**config.mk**
```make
export PLATFORM = asap7
export DESIGN_NAME = multi_mode_counter_p
export DESIGN_NICKNAME = d
export VERILOG_FILES = /design/src/rtl/mmc_pkg.sv /design/src/rtl/mmc_score.sv /design/src/rtl/multi_mode_counter_p.sv
export SDC_FILE = /design/constraint.sdc
export NUM_CORES = 1
export LEC_CHECK = 0
export BUFFER_PORTS_ARGS = -buffer_cell BUFx3_ASAP7_75t_R
export CAP_MARGIN = 30
export CELL_PAD_IN_SITES_DETAIL_PLACEMENT = 1
export CELL_PAD_IN_SITES_GLOBAL_PLACEMENT = 1
export CORE_UTILIZATION = 41
export CORNER = BC
export CTS_BUF_LIST = BUFx8_ASAP7_75t_R
export CTS_CLUSTER_DIAMETER = 40
export CTS_CLUSTER_SIZE = 10
export DETAILED_ROUTE_END_ITERATION = 12
export GPL_TIMING_DRIVEN = 0
export PLACE_DENSITY = 0.91
export SYNTH_ARGS = -nofsm -noshare
export SYNTH_HDL_FRONTEND = slang
export SYNTH_SLANG_ARGS = --single-unit
```
**constraint.sdc**
```tcl
# times in ps, capacitances in fF
create_clock -name clk -period 230 [get_ports clk]
set_input_delay 11.5 -clock clk [delete_from_list [all_inputs] [get_ports clk]]
set_output_delay 11.5 -clock clk [all_outputs]
set_load 1 [all_outputs]
```
**src/rtl/mmc_pkg.sv**
```systemverilog
`default_nettype none
// +----------------------------------------------------------------------+
// | mmc_pkg                                                              |
// | Shared encodings for the multi-mode game counter.                    |
// | Revision: 1.0                                                        |
// +----------------------------------------------------------------------+
package mmc_pkg;

    typedef enum logic [1:0] {
        UP_S = 2'b00,
        UP_L = 2'b01,
        DN_S = 2'b10,
        DN_L = 2'b11
    } ctrl_e;

    typedef enum logic [1:0] {
        WHO_NONE = 2'b00,
        WHO_LOSE = 2'b01,
        WHO_WIN  = 2'b10
    } who_e;

endpackage
`default_nettype wire

```
**src/rtl/mmc_score.sv**
```systemverilog
`default_nettype none
// +----------------------------------------------------------------------+
// | mmc_score                                                            |
// | Win/lose tallies and sticky end-of-game flag for the game counter.   |
// | Revision: 1.0                                                        |
// +----------------------------------------------------------------------+
module mmc_score
    import mmc_pkg::*;
#(
    parameter int LIMIT = 15
) (
    input  logic                         clk,
    input  logic                         rst,
    input  logic                         win_evt,
    input  logic                         lose_evt,
    output logic [$clog2(LIMIT+1)-1:0]   win_cnt,
    output logic [$clog2(LIMIT+1)-1:0]   lose_cnt,
    output logic                         gameover,
    output logic [1:0]                   who
);

    localparam int CW = $clog2(LIMIT+1);
    localparam logic [CW-1:0] c_last = CW'(LIMIT - 1);
    localparam logic [CW-1:0] c_one  = CW'(1);

    logic [CW-1:0] r_win_cnt;
    logic [CW-1:0] r_lose_cnt;
    logic          r_gameover;
    who_e          r_who;

    // The tally that reaches LIMIT ends the game on the same edge it increments.
    always_ff @(posedge clk or posedge rst) begin
        if (rst) begin
            r_win_cnt  <= '0;
            r_lose_cnt <= '0;
            r_gameover <= 1'b0;
            r_who      <= WHO_NONE;
        end else if (!r_gameover) begin
            if (win_evt) begin
                r_win_cnt <= r_win_cnt + c_one;
                if (r_win_cnt == c_last) begin
                    r_gameover <= 1'b1;
                    r_who      <= WHO_WIN;
                end
            end else if (lose_evt) begin
                r_lose_cnt <= r_lose_cnt + c_one;
                if (r_lose_cnt == c_last) begin
                    r_gameover <= 1'b1;
                    r_who      <= WHO_LOSE;
                end
            end
        end
    end

    assign win_cnt  = r_win_cnt;
    assign lose_cnt = r_lose_cnt;
    assign gameover = r_gameover;
    assign who      = r_who;

endmodule
`default_nettype wire

```
**src/rtl/multi_mode_counter_p.sv**
```systemverilog
`default_nettype none
// +----------------------------------------------------------------------+
// | multi_mode_counter_p                                                 |
// | Up/down two-step game counter with load, hold and win/lose scoring.  |
// | Revision: 1.0                                                        |
// +----------------------------------------------------------------------+
module multi_mode_counter_p
    import mmc_pkg::*;
#(
    parameter int WIDTH      = 4,
    parameter int STEP_SMALL = 1,
    parameter int STEP_LARGE = 2,
    parameter int LIMIT      = 15
) (
    input  logic                         clk,
    input  logic                         rst,
    input  logic                         en,
    input  logic [1:0]                   ctrl,
    input  logic                         init,
    input  logic [WIDTH-1:0]             init_value,
    output logic [WIDTH-1:0]             count,
    output logic                         winner,
    output logic                         loser,
    output logic                         gameover,
    output logic [1:0]                   who,
    output logic [$clog2(LIMIT+1)-1:0]   win_cnt,
    output logic [$clog2(LIMIT+1)-1:0]   lose_cnt
);

    localparam logic [WIDTH-1:0] c_max        = '1;
    localparam logic [WIDTH-1:0] c_step_small = WIDTH'(STEP_SMALL);
    localparam logic [WIDTH-1:0] c_step_large = WIDTH'(STEP_LARGE);

    logic [WIDTH-1:0] r_count;
    logic             r_winner;
    logic             r_loser;
    logic [WIDTH-1:0] w_next;
    logic             w_step_en;
    logic             w_win_evt;
    logic             w_lose_evt;
    logic             w_gameover;

    // Modular add/subtract: large steps are allowed to jump over 0 or MAX.
    always_comb begin
        w_next = r_count + c_step_small;
        case (ctrl_e'(ctrl))
            UP_S:    w_next = r_count + c_step_small;
            UP_L:    w_next = r_count + c_step_large;
            DN_S:    w_next = r_count - c_step_small;
            DN_L:    w_next = r_count - c_step_large;
            default: w_next = r_count + c_step_small;
        endcase
    end

    assign w_step_en  = ~w_gameover & ~init & en;
    assign w_win_evt  = w_step_en & (w_next == c_max);
    assign w_lose_evt = w_step_en & (w_next == '0);

    always_ff @(posedge clk or posedge rst) begin
        if (rst) begin
            r_count  <= '0;
            r_winner <= 1'b0;
            r_loser  <= 1'b0;
        end else begin
            r_winner <= w_win_evt;
            r_loser  <= w_lose_evt;
            if (!w_gameover && init) begin
                r_count <= init_value;
            end else if (w_step_en) begin
                r_count <= w_next;
            end
        end
    end

    mmc_score #(
        .LIMIT    (LIMIT)
    ) u_score (
        .clk      (clk),
        .rst      (rst),
        .win_evt  (w_win_evt),
        .lose_evt (w_lose_evt),
        .win_cnt  (win_cnt),
        .lose_cnt (lose_cnt),
        .gameover (w_gameover),
        .who      (who)
    );

    assign count    = r_count;
    assign winner   = r_winner;
    assign loser    = r_loser;
    assign gameover = w_gameover;

endmodule
`default_nettype wire
```
==> results of run 1 <==
==> timing repair <==
item / in CTS / in global routing
hold buffers: 1 / 0
hold endpoints to repair: 1 / 0
gates resized for setup: 2 / 2
endpoints found under the setup margin: 12 / 7
setup buffers: 8 / 4
pin swaps: 5 / 12
gates cloned: 0 / 0
==> final cells by class <==
type	instances	share of cell area, %
clock inverters	1	0.250
tie cells	17	3.19
multi-input cells	74	40.7
clock buffers	3	2.25
plain buffers	2	0.625
flip-flops and latches	17	27.6
repair buffers	39	14.8
inverters	25	4.87
well taps	46	5.75
==> where the power goes <==
group | internal, µW | switching [µW] | total, µW
combinational | 261 | 229 | 489
sequential | 163 | 40.6 | 203
clock | 60.5 | 39.3 | 99.8
==> metal layers <==
layer,up-vias,GRT usage [%],wire (µm)
M1,500,-,-
M6,0,0,0
M5,0,1.83,10
M2,688,13.5,127
M7,-,0,0
M4,15,1.86,28
M3,66,16.0,199
==> through the flow <==
stage / instances / setup slack, ps
after floorplan: 137 / -10.2
after global placement: 209 / -21.4
after detailed placement: 209 / -26.6
after CTS: 222 / 0.452
after global routing: 224 / -0.497
final: 224 / 4.68
==> cells by family (layout without fill, tap and decap cells) <==
family	Yosys count	after routing	share of synthesized area, %
xor+xnor	14	14	13.3
fa+ha+maj	2	2	2.40
buf+inv	29	70	8.64
other cells	1	17	0.257
flops	17	17	37.8
simple gates	35	35	20.4
compound gates	23	23	17.3
==> sequential cells by signal, indices dropped and copies added, names as in the netlist <==
| signal | flops |
|---|---|
| count | 4 |
| loser | 1 |
| u_score.gameover | 1 |
| u_score.lose_cnt | 4 |
| u_score.who | 2 |
| u_score.win_cnt | 4 |
| winner | 1 |
==> worst min-delay path by stage <==
stage,from,end,depth (start not counted)
finish,rst,winner,2
global placement,en,count[1],3
floorplan,init,count[1],2
global route,init_value[0],count[0],3
detailed placement,en,count[2],3
CTS,init,count[2],3
==> cell usage after synthesis <==
| library cell | count |
|---|---|
| AOI22x1 | 2 |
| AO21x2 | 1 |
| AND2x2 | 6 |
| OR2x2 | 2 |
| AND4x2 | 3 |
| AOI211x1 | 1 |
| BUFx6f | 1 |
| AO211x2 | 1 |
| FAx1 | 2 |
| XNOR2x2 | 12 |
| OR5x1 | 2 |
| AND5x1 | 4 |
| INVx1 | 25 |
| OR4x1 | 2 |
| AO221x2 | 1 |
| AOI221x1 | 1 |
| AO21x1 | 3 |
| XOR2x2 | 1 |
| OA211x2 | 2 |
| AOI21x1 | 3 |
| NOR2x1 | 4 |
| AO22x1 | 2 |
| OAI21x1 | 3 |
| BUFx2 | 2 |
| AND4x1 | 3 |
| DFFASRHQNx1 | 17 |
| AND3x1 | 4 |
| NAND2x1 | 4 |
| XNOR2x1 | 1 |
| NAND3x1 | 1 |
| OA21x2 | 2 |
| AO32x1 | 1 |
| BUFx3 | 1 |
| TIEHIx1 | 1 |
==> results.yml, run 1 <==
final_layout:
  multi_input_area_um2: 9.49
  synthToLayoutAreaGrowth_pct: 37.0
  layout-drive-gt1-share_pct: 46.1
  final_common_cell: "BUFx3"
  finalNetCount: 191
  design_area_um2: 23.3
  fillers: 283
  antenna-diode-count: 0
  ff_latch_area_um2: 6.44
  final_cell_mix: "37 x BUFx3, 22 x INVx1, 17 x DFFASRHQNx1, 17 x TIEHIx1, 12 x XNOR2x2"
  post-route-util_pct: 59.0
power:
  max-vdd-ir-drop_mv: 9.24
  design_power_total_uw: 793
  leakage_uw: 0.0130
  p_per_area_mw_per_mm2: 34000
timing:
  clock_skew_ps: 1.11
  final-hold-violation-count: 0
  finalSetupViolations: 0
  finalSetupTns_ps: 0
  fin_hold_ws_ps: 0.940
  finalMaxSlewViolations: 0
  fin_crit_ps: 225
  max_freq_mhz: 4440
  worstMarginPinSlew_ps: 105
  grt_setup_unrepaired: "true"
  slew_headroom_pct: 67.2
  fin_crit_sh_pct: 98.0
synthesis:
  avgSynthCellArea_um2: 0.141
  synth_area_um2: 17.0
  postSynthCellCount: 121
  yosys.cell_types.count: 34
  yosysTopAreaCell: "DFFASRHQNx1"
  synth_area_leaders: "DFFASRHQNx1 38%, XNOR2x2 11%, INVx1 6.4%, AND2x2 3.1%, AND5x1 2.7%"
  ys_ff_latch: 17
  yosysSeqAreaShare_pct: 37.8
  synth_top_area_share_pct: 37.8
  yosys_warnings: 1
worst_hold_path:
  hold_class: "input pin to asynchronous set/reset pin"
run:
  max_cap_viol_count: 0
grt:
  grt_usage_pct: 6.89
  grt_overflow: 0
  grt_pass1_vias: 1324
  grt_pass1_wl_um: 606
  grt_max_degree: 18
cts:
  cts_tree: "done"
  cts_made_buffers: 3
  root_buffer: "BUFx8"
  htreeDepth: 1
  cts_num_sinks: 17
  clk_pin_slew_ps: 11
  cts_buffer_depth: 2
  clock_latency_ps: 33
critical_path:
  crit_path_start: "count[1]"
  critPathRequiredTime_ps: 250
  reg2reg_slack_ps: 5
  rr_startpoint: "count[1]"
  worst_setup_path_end_kind: "flop"
  r2r_end: "u_score.lose_cnt[1]"
  start_kind: "flop"
  cp_slowest_cell: "DFFASRHQNx1"
  path_class: "flop to flop"
  worst-path-stages: 8
  r2r_cells: 8
  critPathTopFamily: "XOR/XNOR gates"
  cp_cell_sequence: "INVx2 -> FAx1 -> XNOR2x2 -> XNOR2x2 -> AOI221x1 -> BUFx6f -> AND4x2 -> XNOR2x2"
  slowest_delay_ps: 45
  cp.buffers_inverters: 2
  cp.arrival_ps: 246
  path_common_cell: "XNOR2x2"
  crit_end: "u_score.lose_cnt[1]"
  worstPathMaxFanout: 8
detailed_routing:
  vias: 1269
  route.detailed.drc: 0
  via_per_inst: 5.67
  routedWlPerCell_um: 1.64
  drt_iter0_drc: 28
  routed_wl_um: 367
  ant_nets: 0
  dr.pass1.iters: 3
floorplan:
  boundaryPins: 27
  rows: 23
  dieArea_um2: 71.4
  fp.coreArea_um2: 39.6
  die_x_um: 8.45
  start_util_pct: 43.1
  die_h_um: 8.45
placement:
  placed_cell_area_um2: 21.4
  port_buffers: 26
  gp_congestion: 0.478
  hpwl_um: 286
run_status:
  status: "finished clean"
(Power assumes the default switching activity.)
==> inputs of run 2 (changes only) <==
--- a/config.mk
+++ b/config.mk
@@ -9,6 +9,7 @@
 export CAP_MARGIN = 30
 export CELL_PAD_IN_SITES_DETAIL_PLACEMENT = 1
 export CELL_PAD_IN_SITES_GLOBAL_PLACEMENT = 1
+export CORE_ASPECT_RATIO = 0.75
 export CORE_UTILIZATION = 41
 export CORNER = BC
 export CTS_BUF_LIST = BUFx8_ASAP7_75t_R
@@ -17,6 +18,7 @@
 export DETAILED_ROUTE_END_ITERATION = 12
 export GPL_TIMING_DRIVEN = 0
 export PLACE_DENSITY = 0.91
+export REMOVE_ABC_BUFFERS = 1
 export SYNTH_ARGS = -nofsm -noshare
 export SYNTH_HDL_FRONTEND = slang
 export SYNTH_SLANG_ARGS = --single-unit
==> results.yml, run 2 (synthesis gave the netlist of run 1 again) <==
floorplan:
  rows: 20
  die_h_um: 7.58
  start_util_pct: 42.7
  die_x_um: 9.44
  boundaryPins: 27
  fp.coreArea_um2: 39.9
  dieArea_um2: 71.6
critical_path:
  worst_setup_path_end_kind: "flop"
  reg2reg_slack_ps: 3
  cp_cell_sequence: "INVx2 -> FAx1 -> XNOR2x2 -> XNOR2x2 -> AOI221x1 -> BUFx6f -> AND4x2 -> AO211x2"
  slowest_delay_ps: 45
  cp.buffers_inverters: 2
  worstPathMaxFanout: 8
  critPathTopFamily: "XOR/XNOR gates"
  start_kind: "flop"
  cp.arrival_ps: 247
  critPathRequiredTime_ps: 250
  cp_slowest_cell: "DFFASRHQNx1"
  path_class: "flop to flop"
  path_common_cell: "XNOR2x2"
detailed_routing:
  routedWlPerCell_um: 1.69
  via_per_inst: 5.96
  vias: 1288
  ant_nets: 0
  routed_wl_um: 364
  route.detailed.drc: 0
  dr.pass1.iters: 3
  drt_iter0_drc: 47
power:
  pwr-share-clk_pct: 13.0
  p_int_uw: 471
  p_per_area_mw_per_mm2: 33600
  switching_share_pct: 39.0
  pwr-share-comb_pct: 59.5
  p_sw_uw: 302
  max-vdd-ir-drop_mv: 8.51
  leakage_uw: 0.0129
  power.share.sequential_pct: 27.4
final_layout:
  post-route-util_pct: 57.5
  synthToLayoutAreaGrowth_pct: 34.7
  finalNetCount: 189
  layout-drive-gt1-share_pct: 44.9
  final_cell_mix: "37 x BUFx3, 23 x INVx1, 17 x DFFASRHQNx1, 17 x TIEHIx1, 12 x XNOR2x2"
  fillers: 288
  final_common_cell: "BUFx3"
  antenna-diode-count: 0
grt:
  grt_use_m3_pct: 13.7
  grt_pass1_wl_um: 600
  use_m4_pct: 1.38
  grt_util_m2_pct: 14.4
  grt_overflow: 0
  gr-max-usage-layer: "M2"
  grt_pass1_vias: 1285
  grt_usage_pct: 6.58
  grt_max_degree: 18
run:
  max_cap_viol_count: 0
timing:
  final-hold-violation-count: 0
  slew_headroom_pct: 67.2
  finalSetupViolations: 0
  clock_skew_ps: 1.29
  fin_crit_ps: 227
  finalMaxSlewViolations: 0
  max_freq_mhz: 4410
  grt_setup_unrepaired: "true"
  worstMarginPinSlew_ps: 105
  fin_crit_sh_pct: 98.6
  finalSetupTns_ps: 0
cts:
  cts_made_buffers: 3
  cts_tree: "done"
  htreeDepth: 1
  root_buffer: "BUFx8"
  cts_num_sinks: 17
  clk_pin_slew_ps: 11
  cts_buffer_depth: 2
  clock_latency_ps: 34
run_status:
  status: "finished clean"
placement:
  gp_congestion: 0.509
  hpwl_um: 266
  port_buffers: 26
worst_hold_path:
  hold_class: "input pin to asynchronous set/reset pin"
[run 2: final cells by class]
| cell class | count | area (µm²) | area share [%] |
|---|---|---|---|
| Clock buffer | 3 | 0.525 | 2.29 |
| Clock inverter | 1 | 0.0583 | 0.254 |
| Tie cell | 17 | 0.744 | 3.24 |
| Tap cell | 40 | 1.17 | 5.08 |
| Sequential cell | 17 | 6.44 | 28.1 |
| Timing Repair Buffer | 39 | 3.46 | 15.0 |
| Inverter | 25 | 1.12 | 4.89 |
| Multi-Input combinational cell | 74 | 9.45 | 41.1 |
[run 2: worst paths after layout]
path,start,end,cells after the start
hold / removal,rst,u_score.win_cnt[3],2
setup reg to reg,count[1],u_score.gameover,8
hold reg to reg,u_score.who[1],u_score.who[1],1
setup / recovery,count[1],u_score.gameover,8
min in group clk,init,count[1],3
max in group asynchronous,rst,count[2],2
[run 2: metal layers]
layer | wire (µm) | part of all wire [%] | vias to the layer above
M7 | 0 | 0 | -
M6 | 0 | 0 | 0
M5 | 14 | 3.8 | 0
M4 | 24 | 6.6 | 18
M3 | 186 | 51 | 57
M2 | 139 | 38 | 717
M1 | - | - | 496
[run 2: through the flow]
step	cells	area (µm²)	power (µW)	hold WS, ps	worst slack (ps)
4_1_cts	212	22.6	762	0.672	0.140
3_3_place_gp	199	20.8	593	34.9	-32.2
5_1_grt	216	23.0	802	2.07	-4.42
2_1_floorplan	133	17.4	500	19.4	-20.0
6_report	216	23.0	773	0.630	3.14
3_5_place_dp	199	20.8	602	35.4	-37.2
[run 2: power groups by stage]
stage	Clock, µW	Combinational, µW	Sequential (µW)
CTS	103	447	212
floorplan	0	284	215
finish	101	460	212
detailed placement	0	378	224
global route	106	480	216
global placement	0	371	222
[run 2: timing repair]
action / 4_1_cts / 5_1_grt
pin swaps: 6 / 12
setup buffers: 8 / 4
hold endpoints to repair: 2 / 0
hold buffers: 1 / 0
gates resized for setup: 4 / 1
setup endpoints to repair: 13 / 9
==> inputs of run 3 (changes only) <==
--- a/config.mk
+++ b/config.mk
@@ -10,14 +10,14 @@
 export CELL_PAD_IN_SITES_DETAIL_PLACEMENT = 1
 export CELL_PAD_IN_SITES_GLOBAL_PLACEMENT = 1
 export CORE_ASPECT_RATIO = 0.75
-export CORE_UTILIZATION = 41
+export CORE_UTILIZATION = 35
 export CORNER = BC
 export CTS_BUF_LIST = BUFx8_ASAP7_75t_R
 export CTS_CLUSTER_DIAMETER = 40
 export CTS_CLUSTER_SIZE = 10
 export DETAILED_ROUTE_END_ITERATION = 12
 export GPL_TIMING_DRIVEN = 0
-export PLACE_DENSITY = 0.91
+export PLACE_DENSITY_LB_ADDON = 0.05
 export REMOVE_ABC_BUFFERS = 1
 export SYNTH_ARGS = -nofsm -noshare
 export SYNTH_HDL_FRONTEND = slang
==> results.yml, run 3 (synthesis gave the netlist of run 1 again) <==
critical_path:
  path_class: "flop to flop"
  cp.arrival_ps: 248
  cp_cell_sequence: "INVx2 -> FAx1 -> XNOR2x2 -> XNOR2x2 -> AOI221x1 -> BUFx6f -> AND5x2 -> XNOR2x2"
  r2r_end: "u_score.lose_cnt[2]"
  worstPathMaxFanout: 8
  crit_path_start: "count[1]"
  path_common_cell: "XNOR2x2"
  cp_slowest_cell: "DFFASRHQNx1"
  reg2reg_slack_ps: 3
  critPathRequiredTime_ps: 251
  start_kind: "flop"
  r2r_cells: 8
  crit_end: "u_score.lose_cnt[2]"
  worst_setup_path_end_kind: "flop"
  rr_startpoint: "count[1]"
  slowest_delay_ps: 45
floorplan:
  boundaryPins: 27
  die_h_um: 8.04
  start_util_pct: 35.9
  dieArea_um2: 80.9
  die_x_um: 10.1
  rows: 22
  fp.coreArea_um2: 47.5
cts:
  cts_num_sinks: 17
  root_buffer: "BUFx8"
  cts_buffer_depth: 2
  clock_latency_ps: 33
  htreeDepth: 1
  clk_pin_slew_ps: 11
  cts_made_buffers: 3
  cts_tree: "done"
worst_hold_path:
  hold_class: "input pin to flop"
  min_from: "init_value[0]"
timing:
  setup_slack_ps: 2.71
  fin_crit_ps: 227
  finalSetupTns_ps: 0
  fin_crit_sh_pct: 98.8
  max_freq_mhz: 4400
  finalMaxSlewViolations: 0
  grt_setup_unrepaired: "true"
  worstMarginPinSlew_ps: 109
  final-hold-violation-count: 0
  clock_skew_ps: 1.21
  finalSetupViolations: 0
  slew_headroom_pct: 65.9
detailed_routing:
  via_per_inst: 5.78
  drt_iter0_drc: 19
  routed_wl_um: 355
  route.detailed.drc: 0
  ant_nets: 0
  vias: 1254
  dr.pass1.iters: 4
  routedWlPerCell_um: 1.64
power:
  max-vdd-ir-drop_mv: 7.54
  leakage_uw: 0.0126
  p_per_area_mw_per_mm2: 33300
run_status:
  status: "finished clean"
grt:
  grt_max_degree: 18
  grt_usage_pct: 5.52
  grt_pass1_vias: 1191
  grt_pass1_wl_um: 564
  grt_overflow: 0
placement:
  port_buffers: 26
  hpwl_um: 268
  placedCellCount: 203
  gp_congestion: 0.484
  post-place-ws_ps: -38.0
  placed_cell_area_um2: 20.9
final_layout:
  synthToLayoutAreaGrowth_pct: 33.7
  design_area_um2: 22.8
  stdcell_count: 217
  final_common_cell: "BUFx3"
  finalNetCount: 186
  fillers: 330
  final_cell_mix: "34 x BUFx3, 24 x INVx1, 17 x DFFASRHQNx1, 17 x TIEHIx1, 12 x XNOR2x2"
  antenna-diode-count: 0
  layout-drive-gt1-share_pct: 42.8
run:
  max_cap_viol_count: 0
-- run 3: cell count changes in the layout (fill, tap and decap cells not counted), sizes merged --
cell  change
BUF       -3
-- run 3: final cells by class --
type / count / area [µm²] / area share [%]
flip-flops and latches: 17 / 6.44 / 28.3
multi-input cells: 74 / 9.43 / 41.4
inverters: 25 / 1.12 / 4.93
well taps: 44 / 1.28 / 5.63
tie cells: 17 / 0.744 / 3.26
repair buffers: 36 / 3.19 / 14.0
clock inverters: 1 / 0.0437 / 0.192
clock buffers: 3 / 0.525 / 2.30
-- run 3: stage by stage --
stage / hold slack, ps / power, µW / utilization, %
finish: 1.88 / 759 / 48.0
global route: 2.52 / 788 / 48.0
CTS: 1.36 / 748 / 46.9
detailed placement: 36.0 / 603 / 44.1
global placement: 35.4 / 600 / 44.1
floorplan: 19.4 / 500 / -
-- run 3: timing repair --
item | CTS | global route
resized for setup | 2 | 2
endpoints found under the setup margin | 13 | 8
hold buffers | 1 | 0
hold endpoints to repair | 1 | 0
setup buffers | 7 | 2
pin swaps | 1 | 6
-- run 3: how the worst min path moves through the flow --
stage,slack [ps],cells after the start,to
after detailed placement,36,3,count[1]
after global routing,3,3,count[0]
after global placement,35,3,count[1]
final,2,3,count[0]
after floorplan,19,2,count[1]
after CTS,1,3,count[1]
-- run 3: critical path: cells and delay by family (launching register included) --
kind / cells / cell delay (ps)
buf+inv: 2 / 31
flops: 1 / 45
xor+xnor: 3 / 74
fa+ha+maj: 1 / 19
simple gates: 1 / 29
compound gates: 1 / 14
-- run 3: power breakdown --
| part | internal (µW) | switching [µW] |
|---|---|---|
| registers | 163 | 48.1 |
| clock network | 60.1 | 37.9 |
| logic | 241 | 209 |
-- run 3: routing by layer --
| metal | GRT usage, % | wire [µm] | vias to the layer above | share of wire (%) |
|---|---|---|---|---|
| M1 | - | - | 490 | - |
| M2 | 12.1 | 144 | 690 | 41 |
| M3 | 10.6 | 168 | 58 | 47 |
| M4 | 2.75 | 30 | 16 | 8.5 |
| M5 | 1.71 | 11 | 0 | 3.1 |
| M6 | 0 | 0 | 0 | 0 |
| M7 | 0 | 0 | - | 0 |
